File: src/rtl/pc_unit_pkg.sv
// Shared encodings, default vectors and the interrupt-id width helper for pc_unit.
package pc_unit_pkg;

  localparam logic [1:0] PCSRC_PLUS4  = 2'b00;
  localparam logic [1:0] PCSRC_BRANCH = 2'b01;
  localparam logic [1:0] PCSRC_JUMP   = 2'b10;
  localparam logic [1:0] PCSRC_REG    = 2'b11;

  localparam logic [31:0] DEF_RESET_VEC = 32'h8000_0000;
  localparam logic [31:0] DEF_IRQ_VEC   = 32'h8000_0004;
  localparam logic [31:0] DEF_EXC_VEC   = 32'h8000_0008;

  // Width of an interrupt index, never narrower than one bit.
  function automatic int unsigned irq_id_w(input int unsigned n);
    return (n > 2) ? $clog2(n) : 1;
  endfunction

endpackage

File: src/rtl/pc_unit_irq_pending.sv
// Edge-latched, maskable interrupt pending bits with lowest-index-wins priority.
// PC_UNIT_IRQ_SYNC_EN adds a 2-flop synchronizer ahead of edge detection.
module irq_pending
  import pc_unit_pkg::*;
#(
  parameter int unsigned IRQ_N = 4,
  parameter int unsigned ID_W  = irq_id_w(IRQ_N)
) (
  input  logic             clk,
  input  logic             reset,
  input  logic [IRQ_N-1:0] irq,
  input  logic [IRQ_N-1:0] mask,
  input  logic             clr,
  input  logic [ID_W-1:0]  clr_id,
  output logic             any,
  output logic [ID_W-1:0]  id
);

  logic [IRQ_N-1:0] seen;
  logic [IRQ_N-1:0] prev_q;
  logic [IRQ_N-1:0] pending_q, pending_d;
  logic [IRQ_N-1:0] rise, clr_vec, eligible;

`ifdef PC_UNIT_IRQ_SYNC_EN
  logic [IRQ_N-1:0] sync1_q, sync2_q;

  always_ff @(posedge clk or negedge reset) begin
    if (!reset) begin
      sync1_q <= '0;
      sync2_q <= '0;
    end else begin
      sync1_q <= irq;
      sync2_q <= sync1_q;
    end
  end

  assign seen = sync2_q;
`else
  assign seen = irq;
`endif

  assign rise     = seen & ~prev_q;
  assign eligible = pending_q & mask;
  assign any      = |eligible;

  always_comb begin
    clr_vec = '0;
    for (int i = 0; i < IRQ_N; i++) begin
      clr_vec[i] = clr && (clr_id == ID_W'(i));
    end
    // A fresh edge on the line being cleared keeps it pending.
    pending_d = (pending_q & ~clr_vec) | rise;
  end

  always_comb begin
    id = '0;
    for (int i = IRQ_N - 1; i >= 0; i--) begin
      if (eligible[i]) id = ID_W'(i);
    end
  end

  always_ff @(posedge clk or negedge reset) begin
    if (!reset) begin
      prev_q    <= '0;
      pending_q <= '0;
    end else begin
      prev_q    <= seen;
      pending_q <= pending_d;
    end
  end

endmodule

File: src/rtl/pc_unit.sv
// Program-counter sequencer: PC, kernel bit, exception/interrupt vectoring and EPC.
// Define PC_UNIT_IRQ_SYNC_EN to synchronize asynchronous iIrq sources.
module pc_unit
  import pc_unit_pkg::*;
#(
  parameter int unsigned        ADDR_W    = 32,
  parameter int unsigned        IRQ_N     = 4,
  parameter logic [ADDR_W-1:0] RESET_VEC = DEF_RESET_VEC,
  parameter logic [ADDR_W-1:0] IRQ_VEC   = DEF_IRQ_VEC,
  parameter logic [ADDR_W-1:0] EXC_VEC   = DEF_EXC_VEC
) (
  input  logic                         clk,
  input  logic                         reset,
  input  logic                         iStall,
  input  logic [1:0]                   iPCSrc,
  input  logic                         iBranchTaken,
  input  logic [ADDR_W-1:0]            iBranchOffset,
  input  logic [25:0]                  iJumpIndex,
  input  logic [ADDR_W-1:0]            iRegTarget,
  input  logic                         iOverflow,
  input  logic                         iEret,
  input  logic [IRQ_N-1:0]             iIrq,
  input  logic [IRQ_N-1:0]             iIrqMask,
  output logic [ADDR_W-1:0]            oPC,
  output logic [ADDR_W-1:0]            oPCPlus4,
  output logic [ADDR_W-1:0]            oEPC,
  output logic                         oKernel,
  output logic                         oSquash,
  output logic                         oIrqTaken,
  output logic                         oExcTaken,
  output logic [irq_id_w(IRQ_N)-1:0]   oIrqId
);

  localparam int unsigned ID_W = irq_id_w(IRQ_N);

  logic [ADDR_W-1:0] pc_q, pc_d, epc_q, epc_d;
  logic [ADDR_W-1:0] pc_plus4, next_normal;
  logic              kernel, irq_any;
  logic              exc_take, eret_take, irq_take;
  logic [ID_W-1:0]   irq_id;

  irq_pending #(
    .IRQ_N (IRQ_N),
    .ID_W  (ID_W)
  ) u_irq_pending (
    .clk    (clk),
    .reset  (reset),
    .irq    (iIrq),
    .mask   (iIrqMask),
    .clr    (irq_take),
    .clr_id (irq_id),
    .any    (irq_any),
    .id     (irq_id)
  );

  assign pc_plus4 = pc_q + ADDR_W'(4);
  assign kernel   = pc_q[ADDR_W-1];

  assign exc_take  = ~iStall & iOverflow;
  assign eret_take = ~iStall & ~iOverflow & iEret;
  assign irq_take  = ~iStall & ~iOverflow & ~iEret & ~kernel & irq_any;

  always_comb begin
    next_normal = pc_plus4;
    case (iPCSrc)
      PCSRC_BRANCH: if (iBranchTaken) next_normal = pc_plus4 + (iBranchOffset << 2);
      PCSRC_JUMP:   next_normal = {pc_plus4[ADDR_W-1:28], iJumpIndex, 2'b00};
      PCSRC_REG:    next_normal = iRegTarget;
      default:      next_normal = pc_plus4;
    endcase
    // Only jr/jalr may cross between user and kernel space.
    if (iPCSrc != PCSRC_REG) next_normal[ADDR_W-1] = kernel;
  end

  always_comb begin
    pc_d  = pc_q;
    epc_d = epc_q;
    if (iStall) begin
      pc_d = pc_q;
    end else if (exc_take) begin
      epc_d = pc_q;
      pc_d  = EXC_VEC;
    end else if (eret_take) begin
      pc_d = {1'b0, epc_q[ADDR_W-2:0]};
    end else if (irq_take) begin
      epc_d = pc_q;
      pc_d  = IRQ_VEC;
    end else begin
      pc_d = next_normal;
    end
  end

  always_ff @(posedge clk or negedge reset) begin
    if (!reset) begin
      pc_q  <= RESET_VEC;
      epc_q <= '0;
    end else begin
      pc_q  <= pc_d;
      epc_q <= epc_d;
    end
  end

  assign oPC       = pc_q;
  assign oPCPlus4  = pc_plus4;
  assign oEPC      = epc_q;
  assign oKernel   = kernel;
  assign oSquash   = exc_take | irq_take;
  assign oIrqTaken = irq_take;
  assign oExcTaken = exc_take;
  assign oIrqId    = irq_take ? irq_id : '0;

endmodule

File: config.mk
export PLATFORM = asap7
export DESIGN_NAME = pc_unit
export DESIGN_NICKNAME = d
export VERILOG_FILES = /design/src/rtl/pc_unit_pkg.sv /design/src/rtl/pc_unit_irq_pending.sv /design/src/rtl/pc_unit.sv
export SDC_FILE = /design/constraint.sdc
export NUM_CORES = 1
export LEC_CHECK = 0
export ABC_AREA = 1
export BUFFER_PORTS_ARGS = -buffer_cell BUFx2_ASAP7_75t_R
export CORE_MARGIN = 1.5
export CORE_UTILIZATION = 40
export CORNER = BC
export DETAILED_ROUTE_END_ITERATION = 10
export PLACE_DENSITY = 0.69
export SKIP_LAST_GASP = 1
export SYNTH_ARGS = -nofsm -noshare
export SYNTH_HDL_FRONTEND = slang
export SYNTH_SLANG_ARGS = --single-unit
File: constraint.sdc
# times in ps, capacitances in fF
create_clock -name clk -period 388 [get_ports clk]
set_input_delay 38.8 -clock clk [delete_from_list [all_inputs] [get_ports clk]]
set_output_delay 38.8 -clock clk [all_outputs]
set_load 2 [all_outputs]
; ---- Word-level counts from Yosys, hierarchy flattened
; Index checks and enable logic that the tools add are counted.
[classes]
addsub = 2
n_eq_ne = 9
mux = 14
bitwise = 17
reduce_logical = 9
[ops]
columns = operator, count
row1 = 32-bit 2-to-1 mux, 7
row2 = 32-bit one-hot mux with 3 select lines, 1
row3 = "32-bit by 3-bit adder with 32-bit output, second input constant", 1
row4 = 32-bit adder, 1
row5 = 4-bit AND, 3
row6 = 2-bit 2-to-1 mux, 5
row7 = "2-bit equality test, second input constant", 4
row8 = 4-bit inverter, 2
row9 = 1-bit AND, 6
row10 = "2-bit by 1-bit equality test with 1-bit output, second input constant", 2
row11 = 1-bit logical AND, 4
row12 = "2-bit inequality test, second input constant", 2
row13 = "4-bit inequality test, second input constant", 1
row14 = 1-bit inverter, 4
row15 = 4-bit OR, 1
row16 = 4-bit OR reduction, 1
row17 = 3-bit AND reduction, 1
row18 = 2-bit logical NOT, 1
row19 = 2-bit AND reduction, 1
row20 = 2-bit nonzero test, 1
row21 = 1-bit 2-to-1 mux, 1
row22 = 1-bit OR, 1
[totals]
ff_bits = 72
inputBits = 106
output_inout_bits = 102
wordCells = 56

; ---- Logic depth before layout (Yosys ltp)
; Gate-level depths: netlist (run 1).
[depth]
ltp_word = 10
mapped_depth = 21
ltp_nobuf = 20

; ---- By module
; A second synthesis (run 1) with hierarchy kept.
[unflattened]
hier_cells = 1026
hier_area_um2 = 117.282
[modules_own_cells]
columns = module, instances, cells_per_inst, area_per_inst_um2, seq_area_each_um2
row1 = pc_unit, 1, 984, 110.910, 24.261
row2 = irq_pending, 1, 42, 6.371, 3.033

; ---- Worst setup path after synthesis (run 1)
; Ideal clock, no wire load.
[synth_timing]
path_kind = reg2reg
startpoint = register pc_q[2] (netlist: oPC[2])
endpoint = register pc_q[28] (netlist: oPC[28])
setup_time_ps = 15.4
arrival_time_ps = 325.2
t_required_ps = 372.6
setup_slack_ps = 47.4
stages_incl_launch_ff = 19
path_buffers = 1
synth_period_minus_slack_ps = 340.6
path_cell_list = DFFASRHQNx1 BUFx6f NOR2x2 NAND2x2 NOR2x2 NAND2x2 XOR2x2 XOR2x2 INVx2 NOR2x2 NAND2x1 NOR2x1 NOR2x1 INVx1 OAI21x1 AOI21x1 OAI21x1 AOI21x1 OAI21x1
[synth_between]
elab_chain_len = 7
[synth_rtl]
columns = item, line_no
row1 = from (decl), pc_unit.sv:36  ; logic [ADDR_W-1:0] pc_q, pc_d, epc_q, epc_d;
row2 = from (signal assigned), pc_unit.sv:98  ; pc_q <= pc_d;
row3 = 32-bit by 3-bit adder with 32-bit output, pc_unit.sv:56  ; assign pc_plus4 = pc_q + ADDR_W'(4);
row4 = named net oPCPlus4[16], pc_unit.sv:25  ; output logic [ADDR_W-1:0] oPCPlus4,
row5 = 32-bit adder, pc_unit.sv:66  ; PCSRC_BRANCH: if (iBranchTaken) next_normal = pc_plus4 + (iBranchOffset << 2);
row6 = 32-bit 2-to-1 mux, pc_unit.sv:66
row7 = 32-bit one-hot mux with 3 select lines, pc_unit.sv:65  ; case (iPCSrc)
row8 = 32-bit 2-to-1 mux, pc_unit.sv:85  ; end else if (irq_take) begin
row9 = 32-bit 2-to-1 mux, pc_unit.sv:83  ; end else if (eret_take) begin
row10 = 32-bit 2-to-1 mux, pc_unit.sv:80  ; end else if (exc_take) begin
; The timed path passes the listed nets, and every way through them passes these cells.
; A chain may end at the register's enable or synchronous reset.

; ---- Final worst setup path (run 1)
[layout_timing]
startpoint = register pc_q[6] (netlist: oPC[6])
endpoint = register pc_q[30] (netlist: oPC[30])
[layout_between]
elab_chain_len = 7
[layout_rtl]
columns = item, line_no
row1 = 32-bit by 3-bit adder with 32-bit output *, pc_unit.sv:56
row2 = 32-bit adder, pc_unit.sv:66
row3 = 32-bit 2-to-1 mux, pc_unit.sv:66
row4 = 32-bit one-hot mux with 3 select lines *, pc_unit.sv:65
row5 = 32-bit 2-to-1 mux *, pc_unit.sv:85
row6 = 32-bit 2-to-1 mux *, pc_unit.sv:83
row7 = 32-bit 2-to-1 mux *, pc_unit.sv:80
; Mark *: on every way between the ends. The rest lies on a longest branch, timed or not.

==> summary.md, run 1 <==
| Metric | Value |
|---|---|
| Result of the run | completed |
| Largest driver fanout on the critical path | 6 |
| Die Wd | 20.2 microns |
| Class of the worst hold path | in2reg |
| Leading register cell type out of synthesis | DFFASRHQNx1_ASAP7_75t_R |
| Critical path data arrival time | around 410 ps |
| Number of filler instances in the final layout | 1694 |
| Remaining design rule violation count | 0 |
| DRT M2 WL | about 1200 microns |
| Antenna diode instance count | 0 |
| Cell at the root of the clock tree | BUFx4_ASAP7_75t_R |
| WP data required | about 420 ps |
| Fraction of registers with async set or reset after synthesis | 1.00 |
| Share of post-route cells with drive strength above 1 | 0.306 |
| Shortest clock period the worst path allows after layout | 376 ps |
| Die Footprint | slightly above 400 sq um |
| Power density normalized to cell area | between 8000 and 9000 mW/mm^2 |
| Clock latency on the worst-skew pair | slightly below 50 ps |
| I/O pin count | between 200 and 250 |
| Cell row count | 63 |
| Avg WL per Cell | 2.30 microns |
| Starting utilization of the core area | 0.405 |
| TritonCTS clock tree | done |
| Sort of element at the end of the critical path | flip-flop |
| Pin count of the biggest net entering global routing | 48 |
| Average cell area after synthesis | roughly 0.11 sq um |
| Count of pins over their slew limit | 0 |
| Global-route wire length before repair | approximately 4900 microns |
| Seq/Total Area, Yosys | 0.231 |
| Clock net sink count | slightly above 70 |
| GRT Util Overall | 0.0958 |
| Static power due to leakage | between 70 and 80 nW |
| Highest ir drop seen on vdd | 2840 uV |
| Commonest cells in the synthesized netlist | INVx1_ASAP7_75t_R, NOR2x1_ASAP7_75t_R, NAND2x1_ASAP7_75t_R |
| Top area cells in the synthesized netlist | DFFASRHQNx1_ASAP7_75t_R, NOR2x1_ASAP7_75t_R, OAI21x1_ASAP7_75t_R |
| Finished Core Util | 0.482 |
| Type of the setup path with the least slack | reg2reg |
| Number of global-route vias before repair | ~9000 |
| Wire length on M3 | between 1500 and 2000 microns |
| Area growth, synth to finish | 18.9% |
| Clock H-tree levels | 3 |
| Final WL | between 3000 and 4000 microns |
| Post-synth top area cell | DFFASRHQNx1_ASAP7_75t_R |
| Total of endpoints with negative setup slack in the final report | 0 |
| Total half-perimeter wirelength after legalization and detailed placement | approximately 2800 microns |
| Count of mapped cells out of synthesis | just over 1000 |
| MaxCap Viol Count | 0 |
| Total M4 wirelength after detailed routing | around 350 microns |
| Largest clock skew in the final design | between 4 and 5 ps |
| Core Area | between 200 and 300 sq um |
| TritonCTS Buffers | 9 |
| Synth unique cells | 38 |
| Cell with the most instances after synthesis | INVx1_ASAP7_75t_R |
| Initial DRT Pass Iterations | 4 |
| Worst Setup Start Kind | flip-flop |
| Portion of the clock cycle consumed by the worst path in the final layout | 0.968 |
| Worst slew margin | 0.448 |
| RSZ-0062 raised after global routing | false |
| Clock transition at the registers of the reported paths | 20 ps |
| Synthesized flop and latch total | 72 |
| Overflow left after global routing | 0 |
| Synth Warn # | 1 |
| Antenna violation net count after detailed routing | 0 |
| Timing-limited maximum frequency | approximately 2700 MHz |
| Number of endpoints with negative hold slack in the final report | 0 |
| Die height | between 20 and 25 microns |
| Number of I/O port buffers | approximately 210 |
| Multi-input gate area in the final layout | slightly below 80 sq um |
| Starting DRC count in detailed routing | roughly 190 |
| Final-stage net count | ~1400 |
| Area share of the largest cell type after synthesis | 0.231 |
| Buffer depth of the longest clock path | 2 |
| Actual slew at the worst max-slew pin | about 180 ps |
| Sequential standard cell area | ~27 sq um |
| Placer congestion estimate | between 0.5 and 0.6 |
| Post-route setup TNS | 0 ps |
| Netlist area before placement | 118 sq um |
| Via-to-Cell Ratio | between 7 and 8 |
| Number of vias after detailed routing | between 10000 and 15000 |
## kinds of logic (layout without fill, tap and decap cells)
group	Yosys count	count (layout)	share of synthesized area
AOI/OAI and AO/OA	359	359	0.340
other	1	72	0.000369
xor gates and xnor gates	33	33	0.0447
and+or+nand+nor	330	330	0.277
buffers and inverters	230	434	0.100
DFF	72	72	0.231
adders and majority gates	6	6	0.00788
## area by class of cell
| type | count | area share |
|---|---|---|
| Sequential cell | 72 | 0.194 |
| Tie cell | 72 | 0.0224 |
| Timing Repair Buffer | 231 | 0.122 |
| Clock inverter | 6 | 0.00569 |
| Tap cell | 126 | 0.0261 |
| Clock buffer | 10 | 0.00776 |
| Multi-Input combinational cell | 728 | 0.563 |
| Inverter | 187 | 0.0590 |
## registers in the layout, indices dropped and copies added (netlist names)
name and flops:
u_irq_pending.pending_q 4, oEPC 32, oPC 32, u_irq_pending.prev_q 4
## placed cells by master (no fill, tap or decap), types with 2 or more instances in the layout
cell,n
BUFx2_ASAP7_75t_R,213
INVx5_ASAP7_75t_R,5
BUFx3_ASAP7_75t_R,17
FAx1_ASAP7_75t_R,2
NOR2x1_ASAP7_75t_R,119
AO22x1_ASAP7_75t_R,20
AOI22x1_ASAP7_75t_R,15
TIEHIx1_ASAP7_75t_R,72
AND2x4_ASAP7_75t_R,2
AND3x1_ASAP7_75t_R,13
MAJx2_ASAP7_75t_R,4
OAI21x1_ASAP7_75t_R,86
OA21x2_ASAP7_75t_R,38
INVx1_ASAP7_75t_R,184
AOI21x1_ASAP7_75t_R,71
NAND3x1_ASAP7_75t_R,10
OR2x2_ASAP7_75t_R,2
NOR3x1_ASAP7_75t_R,8
XOR2x2_ASAP7_75t_R,26
AO32x1_ASAP7_75t_R,21
NOR2x2_ASAP7_75t_R,20
AOI211x1_ASAP7_75t_R,2
BUFx4_ASAP7_75t_R,9
AO21x1_ASAP7_75t_R,86
XNOR2x2_ASAP7_75t_R,7
NAND2x1_ASAP7_75t_R,108
INVx4_ASAP7_75t_R,2
AND2x2_ASAP7_75t_R,26
OA211x2_ASAP7_75t_R,2
DFFASRHQNx1_ASAP7_75t_R,72
AO221x1_ASAP7_75t_R,15
NAND2x2_ASAP7_75t_R,19
## critical path: stages, from the launching register on
cell                     delay [ps]
DFFASRHQNx1_ASAP7_75t_R          64
NOR2x1_ASAP7_75t_R               25
NAND2x2_ASAP7_75t_R              20
NOR2x1_ASAP7_75t_R               13
NAND2x1_ASAP7_75t_R              12
NOR2x1_ASAP7_75t_R               20
NAND2x2_ASAP7_75t_R              22
XOR2x2_ASAP7_75t_R               37
XOR2x2_ASAP7_75t_R               31
NOR2x1_ASAP7_75t_R               15
AND2x2_ASAP7_75t_R               20
NAND2x1_ASAP7_75t_R              10
NAND2x1_ASAP7_75t_R              10
INVx1_ASAP7_75t_R                 9
AOI21x1_ASAP7_75t_R               9
OAI21x1_ASAP7_75t_R              13
AOI21x1_ASAP7_75t_R              12
OAI21x1_ASAP7_75t_R              10
## repair_timing
item / 4_1_cts / 5_1_grt
resized for setup: 0 / 1
setup buffers: 0 / 4
endpoints found under the setup margin: 0 / 2
hold buffers: 7 / 1
hold endpoints to repair: 4 / 1
## stage by stage
stage          setup slack (ps)  instance area, sq um  power, mW  hold WS (ps)  std cells
3_3_place_gp               22.8                   138      0.944          39.1       1404
6_report                   12.4                   141       1.14          9.43       1432
2_1_floorplan              47.4                   122      0.797          13.0       1102
3_5_place_dp               18.6                   138      0.950          39.9       1404
4_1_cts                    13.9                   140       1.14        0.0829       1427
5_1_grt                    3.09                   141       1.18          7.17       1432
## power by group
group	switching [mW]	internal (mW)	total, mW	leakage, nW
clock	0.116	0.0789	0.195	1.31
sequential	0.0344	0.253	0.288	7.84
combinational	0.397	0.262	0.659	67.8
## layer usage
metal | track usage | vias to the layer above
M5 | 0.0313 | 2
M3 | 0.189 | 722
M7 | 0 | -
M1 | - | 3840
M6 | 0 | 2
M4 | 0.0196 | 157
M2 | 0.227 | 5677
## final timing paths
| path | startpoint | end | slack [ps] | cells after the start |
|---|---|---|---|---|
| setup / recovery | oPC[6] | oPC[30] | 12 | 17 |
| hold / removal | iIrqMask[0] | u_irq_pending.pending_q[0] | 9 | 3 |
| setup reg to reg | oPC[6] | oPC[30] | 12 | 17 |
| hold reg to reg | u_irq_pending.prev_q[2] | u_irq_pending.pending_q[2] | 40 | 1 |
| max in group asynchronous | reset | oPC[19] | 272 | 2 |
| min in group asynchronous | reset | oEPC[24] | 13 | 1 |
Power figures use the tool's default switching activity.
==> run 2, diff against run 1 <==
--- a/config.mk
+++ b/config.mk
@@ -12,6 +12,7 @@
 export CORNER = BC
 export DETAILED_ROUTE_END_ITERATION = 10
 export PLACE_DENSITY = 0.69
+export RECOVER_POWER = 50
 export SKIP_LAST_GASP = 1
 export SYNTH_ARGS = -nofsm -noshare
 export SYNTH_HDL_FRONTEND = slang
==> run 2 against run 1 <==
Against the previous run:
- register-to-register slack hardly changed
- sequential share of layout area about the same
- sequential cell count is the same
- sequential power hardly changed
==> summary.md, run 2 (same netlist as run 1, synthesis figures left out) <==
| Metric | Value |
|---|---|
| Overall power | ~1.1 mW |
| Share of post-route cells with drive strength above 1 | 0.306 |
| Die Footprint | 408 sq um |
| Shortest clock period the worst path allows after layout | around 380 ps |
| Class of the worst hold path | in2reg |
| Count of pins over their slew limit | 0 |
| Crit-path max cell delay | 64 ps |
| Largest clock skew in the final design | 4.04 ps |
| Total half-perimeter wirelength after legalization and detailed placement | approximately 2800 microns |
| R2R Setup Slk | 12 ps |
| Remaining design rule violation count | 0 |
| Most common library cell in the layout ignoring fill and taps | BUFx2_ASAP7_75t_R |
| CP delay by family, top | simple AND/OR/NAND/NOR gates |
| Most used cell, CP | NOR2x1_ASAP7_75t_R |
| Global-route wire length before repair | a little under 5000 microns |
| Antenna violation net count after detailed routing | 0 |
| Sort of element at the end of the critical path | flip-flop |
| Buffer depth of the longest clock path | 2 |
| Clock H-tree levels | 3 |
| Largest driver fanout on the critical path | 6 |
| Via-to-Cell Ratio | 7.26 |
| Leading cell types in the layout, fill and taps excluded | BUFx2_ASAP7_75t_R, INVx1_ASAP7_75t_R, NOR2x1_ASAP7_75t_R |
| Final-stage net count | ~1400 |
| Final WL | around 3300 microns |
| Wire length on M3 | 1550 microns |
| Total M4 wirelength after detailed routing | 346 microns |
| TritonCTS clock tree | done |
| Actual slew at the worst max-slew pin | 176 ps |
| TritonCTS Buffers | 9 |
| Timing-limited maximum frequency | 2660 MHz |
| Core Area | a little under 300 sq um |
| Pin count of the biggest net entering global routing | between 40 and 50 |
| Number of endpoints with negative hold slack in the final report | 0 |
| Die Wd | approximately 20 microns |
| Number of vias after detailed routing | 10400 |
| Number of I/O port buffers | 205 |
| Worst path bufs/invs | 1 |
| Starting utilization of the core area | 0.405 |
| Critical path data arrival time | just over 400 ps |
| GRT Util Overall | 0.0958 |
| Number of filler instances in the final layout | around 1700 |
| Clock net sink count | 72 |
| Starting DRC count in detailed routing | 193 |
| Highest ir drop seen on vdd | between 2000 and 3000 uV |
| Portion of the clock cycle consumed by the worst path in the final layout | 0.968 |
| Avg WL per Cell | approximately 2.3 microns |
| Result of the run | completed |
| Antenna diode instance count | 0 |
| Cell row count | between 60 and 70 |
| Type of the setup path with the least slack | reg2reg |
| Initial DRT Pass Iterations | 4 |
| Static power due to leakage | around 77 nW |
| Overflow left after global routing | 0 |
| Die height | 20.2 microns |
| Multi-input gate area in the final layout | 79.3 sq um |
| Clock transition at the registers of the reported paths | 20 ps |
| Clock latency on the worst-skew pair | 49 ps |
| Area growth, synth to finish | 18.9% |
| Slowest cell on the critical path | DFFASRHQNx1_ASAP7_75t_R |
| Number of global-route vias before repair | 9041 |
| Sequential standard cell area | 27.3 sq um |
| Critical path, cell by cell | NOR2x1, NAND2x2, NOR2x1, NAND2x1, NOR2x1, NAND2x2, XOR2x2, XOR2x2, NOR2x1, AND2x2, NAND2x1, NAND2x1, INVx1, AOI21x1, OAI21x1, AOI21x1, OAI21x1 |
| WP data required | between 400 and 500 ps |
| Power density normalized to cell area | a little over 8000 mW/mm^2 |
| Finished Core Util | 0.482 |
| I/O pin count | 208 |
| Design area | 141 sq um |
| Area of placed instances | 138 sq um |
| Placer congestion estimate | between 0.5 and 0.6 |
| Total of endpoints with negative setup slack in the final report | 0 |
| Worst slew margin | 0.450 |
| MaxCap Viol Count | 0 |
| Cell at the root of the clock tree | BUFx4_ASAP7_75t_R |
| DRT M2 WL | 1240 microns |
| RSZ-0062 raised after global routing | false |
| Worst Setup Start Kind | flip-flop |
| Post-route setup TNS | 0 ps |
run 2: cell type report:
cell class              count  area share
flip-flops and latches     72       0.194
well taps                 126      0.0261
inverters                 187      0.0590
tie cells                  72      0.0224
clock inverters             6     0.00570
clock buffers              10     0.00777
multi-input cells         728       0.564
repair buffers            231       0.122
run 2: worst register-to-register path, stage by stage, from the launching register on:
cell and delay, ps:
DFFASRHQNx1_ASAP7_75t_R 64, NOR2x1_ASAP7_75t_R 27, NAND2x2_ASAP7_75t_R 21, NOR2x1_ASAP7_75t_R 14, NAND2x1_ASAP7_75t_R 12, NOR2x1_ASAP7_75t_R 21
NAND2x2_ASAP7_75t_R 22, XOR2x2_ASAP7_75t_R 37, XOR2x2_ASAP7_75t_R 32, NOR2x1_ASAP7_75t_R 15, AND2x2_ASAP7_75t_R 21, NAND2x1_ASAP7_75t_R 10
NAND2x1_ASAP7_75t_R 10, INVx1_ASAP7_75t_R 9, AOI21x1_ASAP7_75t_R 9, OAI21x1_ASAP7_75t_R 13, AOI21x1_ASAP7_75t_R 13, OAI21x1_ASAP7_75t_R 10
run 2: through the flow:
stage                     hold WS [ps]  worst slack (ps)  cells
after global placement            39.1              22.8   1404
after floorplan                   13.0              47.4   1102
final                             9.43              12.4   1432
after CTS                       0.0829              13.9   1427
after global routing              7.17              3.08   1432
after detailed placement          39.9              18.6   1404
run 2: metal layers:
metal	track usage	share of wire	vias up
M1	-	-	3840
M5	0.0313	0.052	2
M4	0.0196	0.10	157
M2	0.227	0.37	5675
M6	0	0	2
M3	0.189	0.47	721
M7	0	0	-
run 2: worst paths after layout:
check | startpoint | cells past startpoint | end
max | oPC[6] | 17 | oPC[30]
min | iIrqMask[0] | 3 | u_irq_pending.pending_q[0]
max reg2reg | oPC[6] | 17 | oPC[30]
min reg2reg | u_irq_pending.prev_q[2] | 1 | u_irq_pending.pending_q[2]
max in group asynchronous | reset | 2 | oPC[19]
min in group asynchronous | reset | 1 | oEPC[24]
run 2: what timing repair did:
| item | 4_1_cts | 5_1_grt |
|---|---|---|
| hold buffers | 7 | 1 |
| hold endpoints to repair | 4 | 1 |
| gates resized for setup | 0 | 1 |
| setup buffers | 0 | 4 |
| setup endpoints to repair | 0 | 2 |
run 2: power breakdown:
| group | internal [mW] | switching [mW] |
|---|---|---|
| combinational | 0.262 | 0.397 |
| clock | 0.0789 | 0.116 |
| sequential | 0.253 | 0.0344 |
| total | 0.594 | 0.548 |
==> run 3, diff against run 2 <==
--- a/config.mk
+++ b/config.mk
@@ -8,10 +8,10 @@
 export ABC_AREA = 1
 export BUFFER_PORTS_ARGS = -buffer_cell BUFx2_ASAP7_75t_R
 export CORE_MARGIN = 1.5
-export CORE_UTILIZATION = 40
+export CORE_UTILIZATION = 46
 export CORNER = BC
 export DETAILED_ROUTE_END_ITERATION = 10
-export PLACE_DENSITY = 0.69
+export PLACE_DENSITY = 0.77
 export RECOVER_POWER = 50
 export SKIP_LAST_GASP = 1
 export SYNTH_ARGS = -nofsm -noshare
==> run 3 against run 2 <==
Against the previous run:
- sequential cell count stayed put
- critical path depth stayed put
- final cell count is 1.4% lower
- global-route usage is 0.71 points higher
- clock power is 13% higher
- clock skew is 0.87 ps lower
- final area is 0.74% lower
- via count is 3.6% lower
- hold slack worse by 6.5 ps
- die area is 11% lower
- sequential power hardly changed
- register-to-register slack hardly changed
- critical endpoint unchanged
- largest power group unchanged
==> summary.md, run 3 (same netlist as run 1, synthesis figures left out) <==
| Metric | Value |
|---|---|
| Clock latency on the worst-skew pair | approximately 47 ps |
| Finished Core Util | 0.558 |
| Core Area | approximately 250 sq um |
| Leading cell types in the layout, fill and taps excluded | BUFx2_ASAP7_75t_R, INVx1_ASAP7_75t_R, NOR2x1_ASAP7_75t_R |
| Total of endpoints with negative setup slack in the final report | 0 |
| Overflow left after global routing | 0 |
| Initial DRT Pass Iterations | 4 |
| Clock transition at the registers of the reported paths | 17 ps |
| Clock H-tree levels | 3 |
| Number of endpoints with negative hold slack in the final report | 0 |
| MaxCap Viol Count | 0 |
| Remaining design rule violation count | 0 |
| Type of the setup path with the least slack | reg2reg |
| Starting utilization of the core area | 0.473 |
| TritonCTS clock tree | done |
| Portion of the clock cycle consumed by the worst path in the final layout | 0.965 |
| Final-stage net count | 1400 |
| Most common library cell in the layout ignoring fill and taps | BUFx2_ASAP7_75t_R |
| Highest ir drop seen on vdd | between 3000 and 4000 uV |
| Largest clock skew in the final design | about 3.2 ps |
| RSZ-0062 raised after global routing | false |
| Switching part of the total power | 0.452 |
| Die Footprint | about 360 sq um |
| Number of vias after detailed routing | between 10000 and 15000 |
| Shortest clock period the worst path allows after layout | 374 ps |
| Largest driver fanout on the critical path | 9 |
| Worst slew margin | 0.571 |
| Share of total power in sequential cells | 0.247 |
| Final worst-path setup slack | around 14 ps |
| Placer congestion estimate | around 0.58 |
| Avg WL per Cell | about 2.2 microns |
| Via-to-Cell Ratio | around 7.1 |
| Share of total power in the clock network | 0.189 |
| Pin count of the biggest net entering global routing | between 40 and 50 |
| Antenna diode instance count | 0 |
| Result of the run | completed |
| Buffer depth of the longest clock path | 2 |
| Number of filler instances in the final layout | roughly 1400 |
| Worst slack at placement | between 20 and 25 ps |
| Worst Setup Start Kind | flip-flop |
| Area growth, synth to finish | 18.0% |
| Worst hold slack | between 2 and 3 ps |
| Timing-limited maximum frequency | ~2700 MHz |
| Critical path data arrival time | 405 ps |
| Internal | 637 uW |
| Global-route wire length before repair | 4780 microns |
| GRT Util Overall | 0.103 |
| Cell row count | 58 |
| Starting DRC count in detailed routing | approximately 220 |
| Share of post-route cells with drive strength above 1 | 0.301 |
| Class of the worst hold path | in2reg |
| Clock net sink count | approximately 70 |
| Sort of element at the end of the critical path | flip-flop |
| WP data required | 419 ps |
| Cell at the root of the clock tree | BUFx4_ASAP7_75t_R |
| Power share of the combinational group | 0.564 |
| I/O pin count | 208 |
| Total half-perimeter wirelength after legalization and detailed placement | around 2700 microns |
| Number of I/O port buffers | 205 |
| Number of global-route vias before repair | 8926 |
| Power density normalized to cell area | 8330 mW/mm^2 |
| Antenna violation net count after detailed routing | 0 |
| Final WL | 3160 microns |
| TritonCTS Buffers | 9 |
| Post-route setup TNS | 0 ps |
| Die Wd | 19.0 microns |
| Switching power total | between 500 and 600 uW |
| Actual slew at the worst max-slew pin | between 100 and 150 ps |
| Static power due to leakage | roughly 76 nW |
| Count of pins over their slew limit | 0 |
| Die height | 19.0 microns |
## run 3: changes by cell type in the layout (fill, tap and decap cells not counted), moves of 2 or more
cell	change
BUFx2_ASAP7_75t_R	-3
INVx4_ASAP7_75t_R	-2
BUFx3_ASAP7_75t_R	-4
INVx5_ASAP7_75t_R	-3
BUFx12_ASAP7_75t_R	+3
## run 3: area by class of cell
cell class                      count  area, sq um  area share
Inverter                          187         8.31      0.0595
Tie cell                           72         3.15      0.0225
Multi-Input combinational cell    728         79.3       0.568
Clock inverter                      1       0.0729    0.000522
Sequential cell                    72         27.3       0.195
Tap cell                          116         3.38      0.0242
Timing Repair Buffer              222         16.3       0.117
Clock buffer                       14         1.87      0.0134
## run 3: metrics by stage
stage	instance area (sq um)	std cells	total power, mW
2_1_floorplan	122	1102	0.797
3_3_place_gp	138	1393	0.941
3_5_place_dp	138	1393	0.947
4_1_cts	140	1412	1.17
5_1_grt	140	1412	1.20
6_report	140	1412	1.16
## run 3: worst max-delay path, stage by stage, from the launching register on
cell                     delay [ps]
DFFASRHQNx1_ASAP7_75t_R          60
NOR2x1_ASAP7_75t_R               21
NAND2x1_ASAP7_75t_R              19
NOR2x2_ASAP7_75t_R               21
NAND3x2_ASAP7_75t_R              34
NAND2x1_ASAP7_75t_R              18
NAND2x1_ASAP7_75t_R              23
XOR2x2_ASAP7_75t_R               32
NOR2x1_ASAP7_75t_R               14
NAND2x1_ASAP7_75t_R              18
NOR2x1_ASAP7_75t_R               14
NAND2x2_ASAP7_75t_R              14
INVx1_ASAP7_75t_R                 9
OAI21x1_ASAP7_75t_R              10
AOI21x1_ASAP7_75t_R               9
OAI21x1_ASAP7_75t_R              13
AOI21x1_ASAP7_75t_R              12
OAI21x1_ASAP7_75t_R              10
## run 3: power groups by stage
stage | registers (mW) | logic [mW] | clock network [mW]
2_1_floorplan | 0.285 | 0.511 | 0
5_1_grt | 0.290 | 0.686 | 0.229
4_1_cts | 0.287 | 0.657 | 0.221
3_5_place_dp | 0.293 | 0.655 | 0
3_3_place_gp | 0.292 | 0.649 | 0
6_report | 0.287 | 0.656 | 0.220
## run 3: path summary, 6_finish.rpt
| kind | start | endpoint | slack, ps | depth (start not counted) |
|---|---|---|---|---|
| max | oPC[8] | oPC[30] | 14 | 17 |
| min | iIrq[2] | u_irq_pending.prev_q[2] | 3 | 2 |
| max reg2reg | oPC[8] | oPC[30] | 14 | 17 |
| min reg2reg | u_irq_pending.prev_q[1] | u_irq_pending.pending_q[1] | 41 | 1 |
| max in group asynchronous | reset | oEPC[3] | 271 | 2 |
| min in group asynchronous | reset | oEPC[28] | 8 | 1 |
## run 3: per-layer routing
layer / wire length [microns] / track usage / part of all wire / up-vias
M1: - / - / - / 3821
M2: 1120 / 0.243 / 0.36 / 5325
M3: 1470 / 0.202 / 0.46 / 728
M4: 389 / 0.0234 / 0.12 / 150
M5: 175 / 0.0327 / 0.055 / 0
M6: 0 / 0 / 0 / 0
M7: 0 / 0 / 0 / -
## run 3: timing repair
action	in CTS	in global routing
setup buffers	0	0
endpoints found under the setup margin	0	1
resized for setup	0	1
hold buffers	4	0
hold endpoints to repair	4	0
